<file path="src/rtl/dla_toggle_event_receiver.sv">
// dla_toggle_event_receiver
//
// Destination-domain consumer of a toggle-encoded event crossing. Every
// transition of the synchronized toggle is one event. Events are buffered in
// a saturating pending counter and handed out one at a time over valid/ready.
// Each consumed event flips the acknowledge toggle that goes back to the source.
//
// Optional feature macro: DLA_TOGGLE_RX_OVERFLOW_EN adds a sticky o_overflow
// flag that is set when an event is dropped at a full counter.
//
// Parameters:
//   COUNT_WIDTH  pending counter width (1..16); holds up to 2^COUNT_WIDTH-1 events
//
// Ports:
//   clk           destination-domain clock
//   i_sclrn       synchronous active-low reset
//   i_toggle      synchronized event toggle
//   o_valid       at least one event pending
//   i_ready       consumer accepts one event while o_valid is high
//   o_pending     current pending-event count
//   o_ack_toggle  flips once per consumed event
//   o_overflow    sticky drop flag (only with DLA_TOGGLE_RX_OVERFLOW_EN)

module dla_toggle_event_receiver #(
  parameter int unsigned COUNT_WIDTH = 4
) (
  input  logic                   clk,
  input  logic                   i_sclrn,
  input  logic                   i_toggle,
  output logic                   o_valid,
  input  logic                   i_ready,
  output logic [COUNT_WIDTH-1:0] o_pending,
  output logic                   o_ack_toggle
`ifdef DLA_TOGGLE_RX_OVERFLOW_EN
  ,
  output logic                   o_overflow
`endif
);

  localparam logic [COUNT_WIDTH-1:0] CountMax = '1;
  localparam logic [COUNT_WIDTH-1:0] CountOne = COUNT_WIDTH'(1);

  logic                   toggle_q;
  logic [COUNT_WIDTH-1:0] count_q, count_d;
  logic                   ack_q, ack_d;
  logic                   evt;
  logic                   cons;
  logic                   at_max;
  logic                   drop;

  assign evt    = i_toggle ^ toggle_q;
  assign cons   = o_valid & i_ready;
  assign at_max = (count_q == CountMax);
  assign drop   = evt & ~cons & at_max;

  // Tracks the input even in reset so releasing reset never sees a phantom edge.
  always_ff @(posedge clk) begin
    toggle_q <= i_toggle;
  end

  always_comb begin
    count_d = count_q;
    ack_d   = ack_q;
    if (evt && !cons) begin
      if (!at_max) begin
        count_d = count_q + CountOne;
      end
    end else if (cons && !evt) begin
      count_d = count_q - CountOne;
    end
    if (cons) begin
      ack_d = ~ack_q;
    end
  end

  always_ff @(posedge clk) begin
    if (!i_sclrn) begin
      count_q <= '0;
      ack_q   <= 1'b0;
    end else begin
      count_q <= count_d;
      ack_q   <= ack_d;
    end
  end

  assign o_valid      = (count_q != '0);
  assign o_pending    = count_q;
  assign o_ack_toggle = ack_q;

`ifdef DLA_TOGGLE_RX_OVERFLOW_EN
  logic overflow_q;

  always_ff @(posedge clk) begin
    if (!i_sclrn) begin
      overflow_q <= 1'b0;
    end else if (drop) begin
      overflow_q <= 1'b1;
    end
  end

  assign o_overflow = overflow_q;
`else
  logic unused_drop;
  assign unused_drop = drop;
`endif

endmodule

</file>
<file path="config.mk">
export PLATFORM = asap7
export DESIGN_NAME = dla_toggle_event_receiver
export DESIGN_NICKNAME = d
export VERILOG_FILES = /design/src/rtl/dla_toggle_event_receiver.sv
export SDC_FILE = /design/constraint.sdc
export NUM_CORES = 1
export LEC_CHECK = 0
export ABC_AREA = 1
export CAP_MARGIN = 20
export CORE_UTILIZATION = 35
export CORNER = WC
export DETAILED_ROUTE_END_ITERATION = 6
export DONT_BUFFER_PORTS = 1
export GPL_ROUTABILITY_DRIVEN = 0
export GPL_TIMING_DRIVEN = 0
export PLACE_DENSITY = 0.61
export SLEW_MARGIN = 15
export SYNTH_ARGS = -nofsm -noshare
export SYNTH_HDL_FRONTEND = slang
export SYNTH_SLANG_ARGS = --single-unit
</file>
<file path="constraint.sdc">
# times in ps, capacitances in fF
create_clock -name clk -period 450 [get_ports clk]
set_input_delay 90 -clock clk [delete_from_list [all_inputs] [get_ports clk]]
set_output_delay 90 -clock clk [all_outputs]
set_load 10 [all_outputs]
</file>
**Word-level counts from Yosys, hierarchy flattened**

Index checks and enable logic that the tools add are counted.
W data, S select, Z words.

- Flip-flop bits (word level): 6
- Input port bits: 4
- Word-level logic and storage cells: 20

- $add $sub $neg: 2
- Equal/unequal tests: 2
- Multiplexer cells: 3
- Bitwise operators: 3
- Reductions and logical operators: 7

Operators with widths:

| operator | number |
|---|---|
| $mux W4 | 3 |
| $add A4 B1 Y4 const B | 1 |
| $eq A4 B4 Y1 const B | 1 |
| $reduce_bool A4 Y1 | 1 |
| $sub A4 B1 Y4 const B | 1 |
| $logic_and A1 B1 Y1 | 2 |
| $logic_not A1 Y1 | 2 |
| $ne A2 B2 Y1 const B | 1 |
| $reduce_and A2 Y1 | 1 |
| $reduce_bool A2 Y1 | 1 |
| $and A1 B1 Y1 | 1 |
| $not A1 Y1 | 1 |
| $xor A1 B1 Y1 | 1 |

**Longest topological paths before layout**

Gate-level depths: netlist of the first run.

- Depth after elaboration: 6
- Depth in mapped cells: 10
- Depth with buffers taken out: 9

**Worst setup path before layout of the first run**

No wires, ideal clock.

- Path kind: reg-to-reg
- Start: register count_q[1], in the netlist o_pending[1]
- End: register count_q[2], in the netlist o_pending[2]
- Arrival: 394.3 ps
- Data required time: 420.6 ps
- Setup slack: 26.4 ps
- Stages on the path, launching flop included: 8
- Path through: DFFHQNx1 > INVx1 > FAx1 > INVx1 > NOR3x1 > AOI21x1 > OAI21x1 > NOR2x1

- Word-level cells in the longest chain between the ends: 6
- Elaborated cells between the ends (all ways): 14
- Classes of those cells: add/sub: 2; eq/ne: 2; mux: 3; bitwise: 1; reduce/logical: 6

Ends and longest elaborated chain:

| element | RTL line | RTL |
|---|---|---|
| start: declaration | 44 | `logic [COUNT_WIDTH-1:0] count_q, count_d;` |
| start signal: assignment | 81 | `count_q <= count_d;` |
| $reduce_bool A4 Y1 | 86 | `assign o_valid = (count_q != '0);` |
| $and A1 B1 Y1 | 52 | `assign cons = o_valid & i_ready;` |
| $logic_not A1 Y1 | 64 | `if (evt && !cons) begin` |
| $logic_and A1 B1 Y1 | 64 |  |
| $ne A2 B2 Y1 (no source line) / $reduce_bool A2 Y1 (equally long branches) | n/a |  |
| $reduce_and A2 Y1 (no source line) | n/a |  |

Several ways; a longest one is shown, not always the timed one. The select of a mux whose other input is x is not followed.
A chain may end at the register's enable or synchronous reset.

**Worst setup path after layout of the first run**

- Start: register count_q[0], in the netlist o_pending[0]
- End: register count_q[2], in the netlist o_pending[2]

Same word-level chain as after synthesis.

==> flow_summary_export.csv, run 1 <==
group,metric,value,unit
sta,holdWs,15.89,ps
sta,fin_crit_sh,0.9458,
drt,initialDrtViolationCount,2,
drt,drt_wl_total,87,µm
placement,post_dp_cell_area,7.071,µm²
yosys,async_flop_share,0,
yosys,synth_area_per_cell,0.1215,µm²
critical_path,crit_path_start_kind,"register",
sta,finalClockSkew,2.539,ps
final_layout,design_area,7.319,µm²
cts,htreeDepth,1,
drt,antenna_left,0,
drt,dr.pass1.iters,2,
critical_path,ff2ff_path_depth,9,
critical_path,criticalPathCategory,"register to register",
yosys,ys_dominant_reg_cell,"DFFHQNx1",
die,die-area,38.53,µm²
sta,slew_headroom,0.4808,
power_and_ir_drop,seq_power_share,0.263,
cts,clock_latency,52,ps
sta,max_slew.worst_pin.slew,166.2,ps
final_layout,num-nets-final,61,
drt,drc,0,
yosys,synth_area_leaders,"DFFHQNx1, OAI21x1, INVx1",
yosys,synth.net_count,56,
cts,clock_sinks,6,
die,die_x,6.207,µm
cts,cts_made_buffers,3,
power_and_ir_drop,p_switching,47.86,µW
die,coreArea,16.84,µm²
min_path,min_path_cells,0,
yosys,synth_most_common_cell,"INVx1",
power_and_ir_drop,p_clk_frac,0.108,
placement,io_buffer_count,0,
global_route,grt_pass1_wl,159,µm
yosys,synth.cell_area,6.197,µm²
sta,period_minus_slack,425.6,ps
cts,cts_root_buf,"BUFx2",
die,die_h,6.207,µm
power_and_ir_drop,power.density,12000,nW/µm²
critical_path,crit_arrival,458,ps
critical_path,required,483,ps
sta,fmax,2.350,GHz
global_route,grt_max_degree,7,
global_route,track_usage,0.03797,
die,core.rowCount,15,
yosys,yosys.area.top_type_share,0.2824,
cts,clock_path_buffers,2,
power_and_ir_drop,intPower,39.89,µW
sta,hold_violations,0,
sta,fin_setup_tns,0,ps
die,start_util,0.3680,
sta,setup_viol,0,
drt,vias,389,
global_route,grt_pass1_vias,386,
drt,viasPerCell,4.631,
yosys,ys_ff_latch,6,
cts,clkTransAtPathRegs,19,ps
placement,post-dp-hpwl,79.60,µm
final_layout,drive_gt1_frac,0.2963,
min_path,hold_class,"input port to register",
power_and_ir_drop,p_sw_frac,0.5450,
sta,grt_setup_unrepaired,"false",
cts,cts_setup_buffers,0,
yosys,synth_common_cells,"INVx1, DFFHQNx1, NAND2x1, OAI21x1, AOI21x1",
run,cap_violations,0,
yosys,ys_types,17,
drt,wl_per_cell,1.036,µm
global_route,grt_overflow,0,
status,outcome,"completed",
final_layout,syn_to_final_growth,18.11,%
yosys,yosysWarningCount,1,
sta,slew_viol_final,0,
final_layout,diodes,0,
power_and_ir_drop,pwr-share-comb,0.629,
yosys,yosys.area.top_type,"DFFHQNx1",
power_and_ir_drop,p_leak,68.51,nW
yosys,synth_cells,51,
yosys,synth-seq-area-share,0.2824,
critical_path,crit_path_end_kind,"register",
power_and_ir_drop,peakVddDrop,2.522,mV
cts,tritoncts,"done",
die,io_pins,10,
critical_path,cp_max_fo,5,
## stage by stage
stage               instances  utilization  total power, mW  setup slack [ps]
global route               84       0.4346          0.09162             5.877
floorplan                  51            -          0.07593             26.37
finish                     84       0.4346          0.08783             24.41
CTS                        84       0.4329          0.08847             7.696
global placement           81       0.4199          0.07882             8.068
detailed placement         81       0.4199          0.07911             6.177
## timing repair
item                                    in CTS  in global routing
resized for setup                            0                  2
endpoints found under the setup margin       0                  1
hold buffers                                 0                  0
## worst paths after layout
kind	startpoint	endpoint	slack, ps
hold / removal	i_toggle	toggle_q$_DFF_P_	16
hold reg to reg	o_pending[1]$_SDFFE_PN0P_	o_pending[1]$_SDFFE_PN0P_	99
setup reg to reg	o_pending[0]$_SDFFE_PN0P_	o_pending[2]$_SDFFE_PN0P_	24
setup / recovery	o_pending[0]$_SDFFE_PN0P_	o_pending[2]$_SDFFE_PN0P_	24
## routing by layer
| metal | GRT usage | wire (µm) | part of all wire |
|---|---|---|---|
| M4 | 0.03513 | 11 | 0.13 |
| M5 | 0.02521 | 6 | 0.069 |
| M3 | 0.05977 | 34 | 0.39 |
| M2 | 0.07158 | 34 | 0.39 |
| M7 | 0 | 0 | 0 |
| M6 | 0 | 0 | 0 |
## cells in the final DEF, fill, tap and decap left out, drive strengths merged
cell type and count:
INV 11, NAND2 7, DFFHQN 6, OAI21 5
AOI21 4, AND2 4, NOR2 4, BUF 4
NOR3 2, AO21 2, OA21 2, XNOR2 1
NAND3 1, FA 1
## flip-flops by register name (all words and copies together) (netlist names)
name          flops
toggle_q          1
o_pending         4
o_ack_toggle      1
## layout make-up
class	instances	area (µm²)
fillers	108	9.521
clock buffers	3	0.2187
plain buffers	1	0.1458
inverters	11	0.5103
multi-input cells	33	3.820
well taps	30	0.8748
flip-flops and latches	6	1.750
## critical path: stages (launching register included)
cell	delay, ps
DFFHQNx1	117
NAND2x2	27
OAI21x1	51
NAND2x2	33
FAx1	37
INVx1	36
NOR3x1	27
AOI21x1	23
AND2x2	36
NOR2x1	16
## cell families after synthesis
kind of cell,Yosys count,synth area share
compound gates,13,0.2306
xor+xnor,1,0.02588
fa+ha+maj,1,0.03294
buf+inv,12,0.1012
flops,6,0.2824
simple gates,18,0.3271
## power by group through the flow
stage | combinational [mW] | sequential [mW] | clock (mW)
5_1_grt | 0.0577 | 0.0235 | 0.0104
2_1_floorplan | 0.0531 | 0.0228 | 0
3_5_place_dp | 0.0558 | 0.0233 | 0
4_1_cts | 0.0559 | 0.0229 | 0.00972
6_report | 0.0552 | 0.0231 | 0.00948
3_3_place_gp | 0.0556 | 0.0232 | 0
Note: power is estimated with default switching activity, not from simulation.
==> inputs of run 2 (changes only) <==
BUFFER_PORTS_ARGS = -buffer_cell BUFx2_ASAP7_75t_R   (was default)
CORE_AREA = 2.5 2.5 6.6 6.8   (was default)
CORE_UTILIZATION = default   (was 35)
DIE_AREA = 0 0 9.1 9.3   (was default)
DONT_BUFFER_PORTS = default   (was 1)
PLACE_DENSITY = 0.7   (was 0.61)
==> flow_summary_export.csv, run 2 (synthesis gave the netlist of run 1 again) <==
group,metric,value,unit
status,outcome,"completed",
cts,clock_latency,53,ps
cts,cts_root_buf,"BUFx2",
power_and_ir_drop,power.density,11750,nW/µm²
final_layout,drive_gt1_frac,0.3651,
power_and_ir_drop,intPower,43.72,µW
final_layout,design_area,7.946,µm²
critical_path,crit_path_start_kind,"register",
critical_path,criticalPathCategory,"register to register",
global_route,track_usage,0.01746,
final_layout,syn_to_final_growth,28.22,%
final_layout,mostFrequentLayoutCell,"BUFx2",
power_and_ir_drop,p_leak,78.67,nW
run,cap_violations,0,
sta,setup_viol,0,
global_route,grt_pass1_wl,176,µm
drt,drc,0,
cts,clock_sinks,6,
cts,tritoncts,"done",
power_and_ir_drop,p_sw_frac,0.5308,
critical_path,rr_startpoint,"o_pending[0]$_SDFFE_PN0P_",
critical_path,cp_max_fo,5,
die,io_pins,10,
cts,htreeDepth,1,
die,core.rowCount,15,
critical_path,crit_arrival,452,ps
global_route,grt_pass1_vias,420,
die,die_x,9.100,µm
critical_path,rrSetupSlack,32,ps
sta,finalClockSkew,3.131,ps
sta,hold_violations,0,
power_and_ir_drop,p_switching,49.56,µW
final_layout,diodes,0,
drt,antenna_left,0,
global_route,grt_max_degree,7,
cts,cts_made_buffers,3,
drt,wl_per_cell,1.161,µm
cts,clock_path_buffers,2,
die,die-area,84.63,µm²
sta,fin_crit_sh,0.9294,
power_and_ir_drop,seq_power_share,0.244,
sta,slew_viol_final,0,
power_and_ir_drop,power.total,93.36,µW
drt,dr.pass1.iters,1,
drt,viasPerCell,4.785,
sta,holdWs,43.36,ps
final_layout,num-nets-final,70,
global_route,grt_overflow,0,
min_path,hold_class,"input port to register",
critical_path,ff2ff_path_depth,9,
critical_path,crit_path_end,"o_pending[2]$_SDFFE_PN0P_",
cts,cts-resized-gates,0,
power_and_ir_drop,p_clk_frac,0.103,
critical_path,critPathLaunch,"o_pending[0]$_SDFFE_PN0P_",
final_layout,largest_reg_flops,4,
drt,initialDrtViolationCount,0,
cts,hold_buffers,0,
final_layout,final_cell_mix,"BUFx2, INVx1, DFFHQNx1",
drt,vias,445,
power_and_ir_drop,pwr-share-comb,0.653,
cts,clkTransAtPathRegs,20,ps
sta,max_slew.worst_pin.slew,97.73,ps
die,die_h,9.300,µm
critical_path,reg2reg_to,"o_pending[2]$_SDFFE_PN0P_",
die,start_util,0.3778,
min_path,min_path_cells,1,
power_and_ir_drop,peakVddDrop,2.937,mV
sta,grt_setup_unrepaired,"false",
critical_path,required,484,ps
sta,fmax,2.391,GHz
critical_path,crit_path_end_kind,"register",
placement,io_buffer_count,9,
placement,post-dp-hpwl,93.40,µm
sta,fin_setup_tns,0,ps
cts,cts_setup_buffers,0,
die,coreArea,16.40,µm²
drt,drt_wl_total,108,µm
sta,period_minus_slack,418.3,ps
sta,slew_headroom,0.6946,
placement,post_dp_cell_area,7.727,µm²
-- run 2: cell types whose count changed in the layout (fill, tap and decap cells not counted), sizes merged --
cell	previous run	this run
BUF	4	13
-- run 2: metrics by stage --
stage	worst slack, ps	cells	utilization
after floorplan	26.37	51	-
after global placement	28.39	90	0.4711
after detailed placement	24.31	90	0.4711
after CTS	27.93	93	0.4844
after global routing	11.61	93	0.4844
final	31.75	93	0.4844
-- run 2: area by class of cell --
| type | instances | area (µm²) |
|---|---|---|
| multi-input combinational | 33 | 3.820 |
| fill | 101 | 8.456 |
| timing repair buffer | 9 | 0.6561 |
| sequential | 6 | 1.750 |
| buffer | 1 | 0.1458 |
| tap | 30 | 0.8748 |
| inverter | 11 | 0.4811 |
| clock buffer | 3 | 0.2187 |
-- run 2: routing by layer --
metal	track usage	wire [µm]
M2	0.03316	40
M7	0	0
M4	0.02233	19
M6	0	0
M5	0.007648	5
M3	0.02538	42
-- run 2: worst min-delay path by stage --
stage / start / end
3_3_place_gp: o_pending[1]$_SDFFE_PN0P_ / o_pending[1]$_SDFFE_PN0P_
5_1_grt: i_toggle / toggle_q$_DFF_P_
4_1_cts: i_toggle / toggle_q$_DFF_P_
6_report: i_toggle / toggle_q$_DFF_P_
3_5_place_dp: o_pending[1]$_SDFFE_PN0P_ / o_pending[1]$_SDFFE_PN0P_
2_1_floorplan: i_toggle / toggle_q$_DFF_P_
-- run 2: power by group through the flow --
stage                     Sequential (mW)  Combinational [mW]  Clock, mW
after floorplan                    0.0228              0.0531          0
after global placement             0.0232              0.0612          0
after detailed placement           0.0232              0.0615          0
after CTS                          0.0228              0.0617    0.00988
after global routing               0.0230              0.0639     0.0106
final                              0.0228              0.0609    0.00963
-- run 2: critical path, cell delays in order (launching register included) --
cell      delay, ps
DFFHQNx1        114
NAND2x2          27
OAI21x1          51
NAND2x2          34
FAx1             37
INVx1            34
NOR3x1           27
AOI21x1          24
AND2x2           36
NOR2x1           16
==> inputs of run 3 (changes only) <==
SETUP_SLACK_MARGIN = 40.0   (was default)
==> flow_summary_export.csv, run 3 (synthesis gave the netlist of run 1 again) <==
group,metric,value,unit
sta,layout_setup_ws,64.66,ps
power_and_ir_drop,p_leak,85.03,nW
die,core.rowCount,15,
sta,hold_violations,0,
status,outcome,"completed",
critical_path,cp_max_fo,6,
die,die_h,9.300,µm
cts,cts_made_buffers,3,
cts,tritoncts,"done",
drt,antenna_left,0,
sta,finalClockSkew,2.171,ps
drt,drc,0,
run,cap_violations,0,
sta,fmax,2.595,GHz
power_and_ir_drop,power.density,11660,nW/µm²
cts,clock_path_buffers,2,
drt,dr.pass1.iters,2,
global_route,grt_overflow,0,
cts,clock_latency,52,ps
critical_path,criticalPathCategory,"register to register",
drt,drt_wl_total,111,µm
drt,viasPerCell,4.204,
global_route,grtUsagem4,0.01737,
final_layout,fill_cells,93,
final_layout,final_cell_mix,"BUFx2, INVx1, DFFHQNx1",
sta,grt_setup_unrepaired,"false",
sta,slew_viol_final,0,
drt,initialDrtViolationCount,1,
final_layout,syn_to_final_growth,34.58,%
final_layout,largest_reg_flops,4,
sta,fin_crit_sh,0.8563,
final_layout,num-nets-final,75,
die,coreArea,16.40,µm²
cts,htreeDepth,1,
final_layout,diodes,0,
die,die_x,9.100,µm
die,die-area,84.63,µm²
sta,setup_viol,0,
global_route,grt_max_degree,7,
drt,wl_per_cell,1.133,µm
min_path,hold_class,"input port to register",
placement,place_ws,23.47,ps
global_route,grt_pass1_wl,190,µm
critical_path,required,485,ps
critical_path,crit_path_start_kind,"register",
sta,max_slew.worst_pin.slew,82.73,ps
min_path,min_path_cells,1,
die,io_pins,10,
critical_path,crit_path_end_kind,"register",
power_and_ir_drop,peakVddDrop,2.741,mV
drt,vias,412,
sta,period_minus_slack,385.3,ps
global_route,use_m3,0.02860,
final_layout,multi_input_area,3.820,µm²
final_layout,regArea,1.750,µm²
final_layout,mostFrequentLayoutCell,"BUFx2",
sta,slew_headroom,0.7415,
critical_path,ff2ff_path_depth,10,
cts,cts-resized-gates,0,
global_route,track_usage,0.01863,
cts,cts_root_buf,"BUFx2",
critical_path,crit_arrival,420,ps
sta,fin_setup_tns,0,ps
placement,post-dp-hpwl,93.10,µm
cts,clkTransAtPathRegs,19,ps
die,start_util,0.3778,
global_route,gr-max-usage-layer,"M2",
global_route,use_m2,0.03749,
global_route,grt_pass1_vias,445,
placement,io_buffer_count,9,
final_layout,drive_gt1_frac,0.4412,
cts,clock_sinks,6,
[run 3: changes by cell type in the layout (fill, tap and decap cells not counted)]
cell   change
BUFx2      +5
INVx1      -2
INVx2      +2
[run 3: final cells by class]
class | count | share of cell area
Buffer | 1 | 0.01748
Timing Repair Buffer | 14 | 0.1224
Multi-Input combinational cell | 33 | 0.4580
Inverter | 11 | 0.06119
Tap cell | 30 | 0.1049
Sequential cell | 6 | 0.2098
Clock buffer | 3 | 0.02622
[run 3: metal layers]
layer	share of wire	wire (µm)	vias to the layer above
M2	0.39	43	203
M7	0	0	-
M3	0.41	45	14
M5	0.027	3	0
M1	-	-	189
M4	0.16	18	6
M6	0	0	0
[run 3: worst paths after layout]
kind / endpoint / from / slack (ps)
max: o_pending[2]$_SDFFE_PN0P_ / o_pending[2]$_SDFFE_PN0P_ / 65
min: toggle_q$_DFF_P_ / i_toggle / 44
max reg2reg: o_pending[2]$_SDFFE_PN0P_ / o_pending[2]$_SDFFE_PN0P_ / 65
min reg2reg: o_ack_toggle$_SDFFE_PN0P_ / o_ack_toggle$_SDFFE_PN0P_ / 107
[run 3: metrics by stage]
step	utilization	power (mW)	hold slack, ps	cells	cell area, µm²
floorplan	-	0.07627	73.98	51	6.226
global route	0.5084	0.1014	41.42	98	8.340
global placement	0.4729	0.08477	99.08	90	7.757
CTS	0.4996	0.09670	43.47	96	8.194
finish	0.5084	0.09721	44.41	98	8.340
detailed placement	0.4729	0.08518	100.7	90	7.757
[run 3: power breakdown]
part | total (mW) | internal, mW | leakage (nW) | switching, mW
Combinational | 0.0667 | 0.0227 | 65.0 | 0.0440
Sequential | 0.0209 | 0.0186 | 17.2 | 0.00233
Clock | 0.00957 | 0.00526 | 2.83 | 0.00432
Total | 0.0972 | 0.0465 | 85.0 | 0.0506
[run 3: repair_timing]
item,CTS,global route
setup buffers,3,2
pin swaps,0,1
endpoints found under the setup margin,1,1
hold buffers,0,0
[run 3: critical path, cell delays in order, from the launching register on]
cell	delay, ps
DFFHQNx1	78
BUFx6f	35
NAND2x2	16
OAI21x1	39
NAND2x2	31
FAx1	36
INVx1	33
NOR3x1	27
AOI21x1	21
AND2x2	35
NOR2x1	15
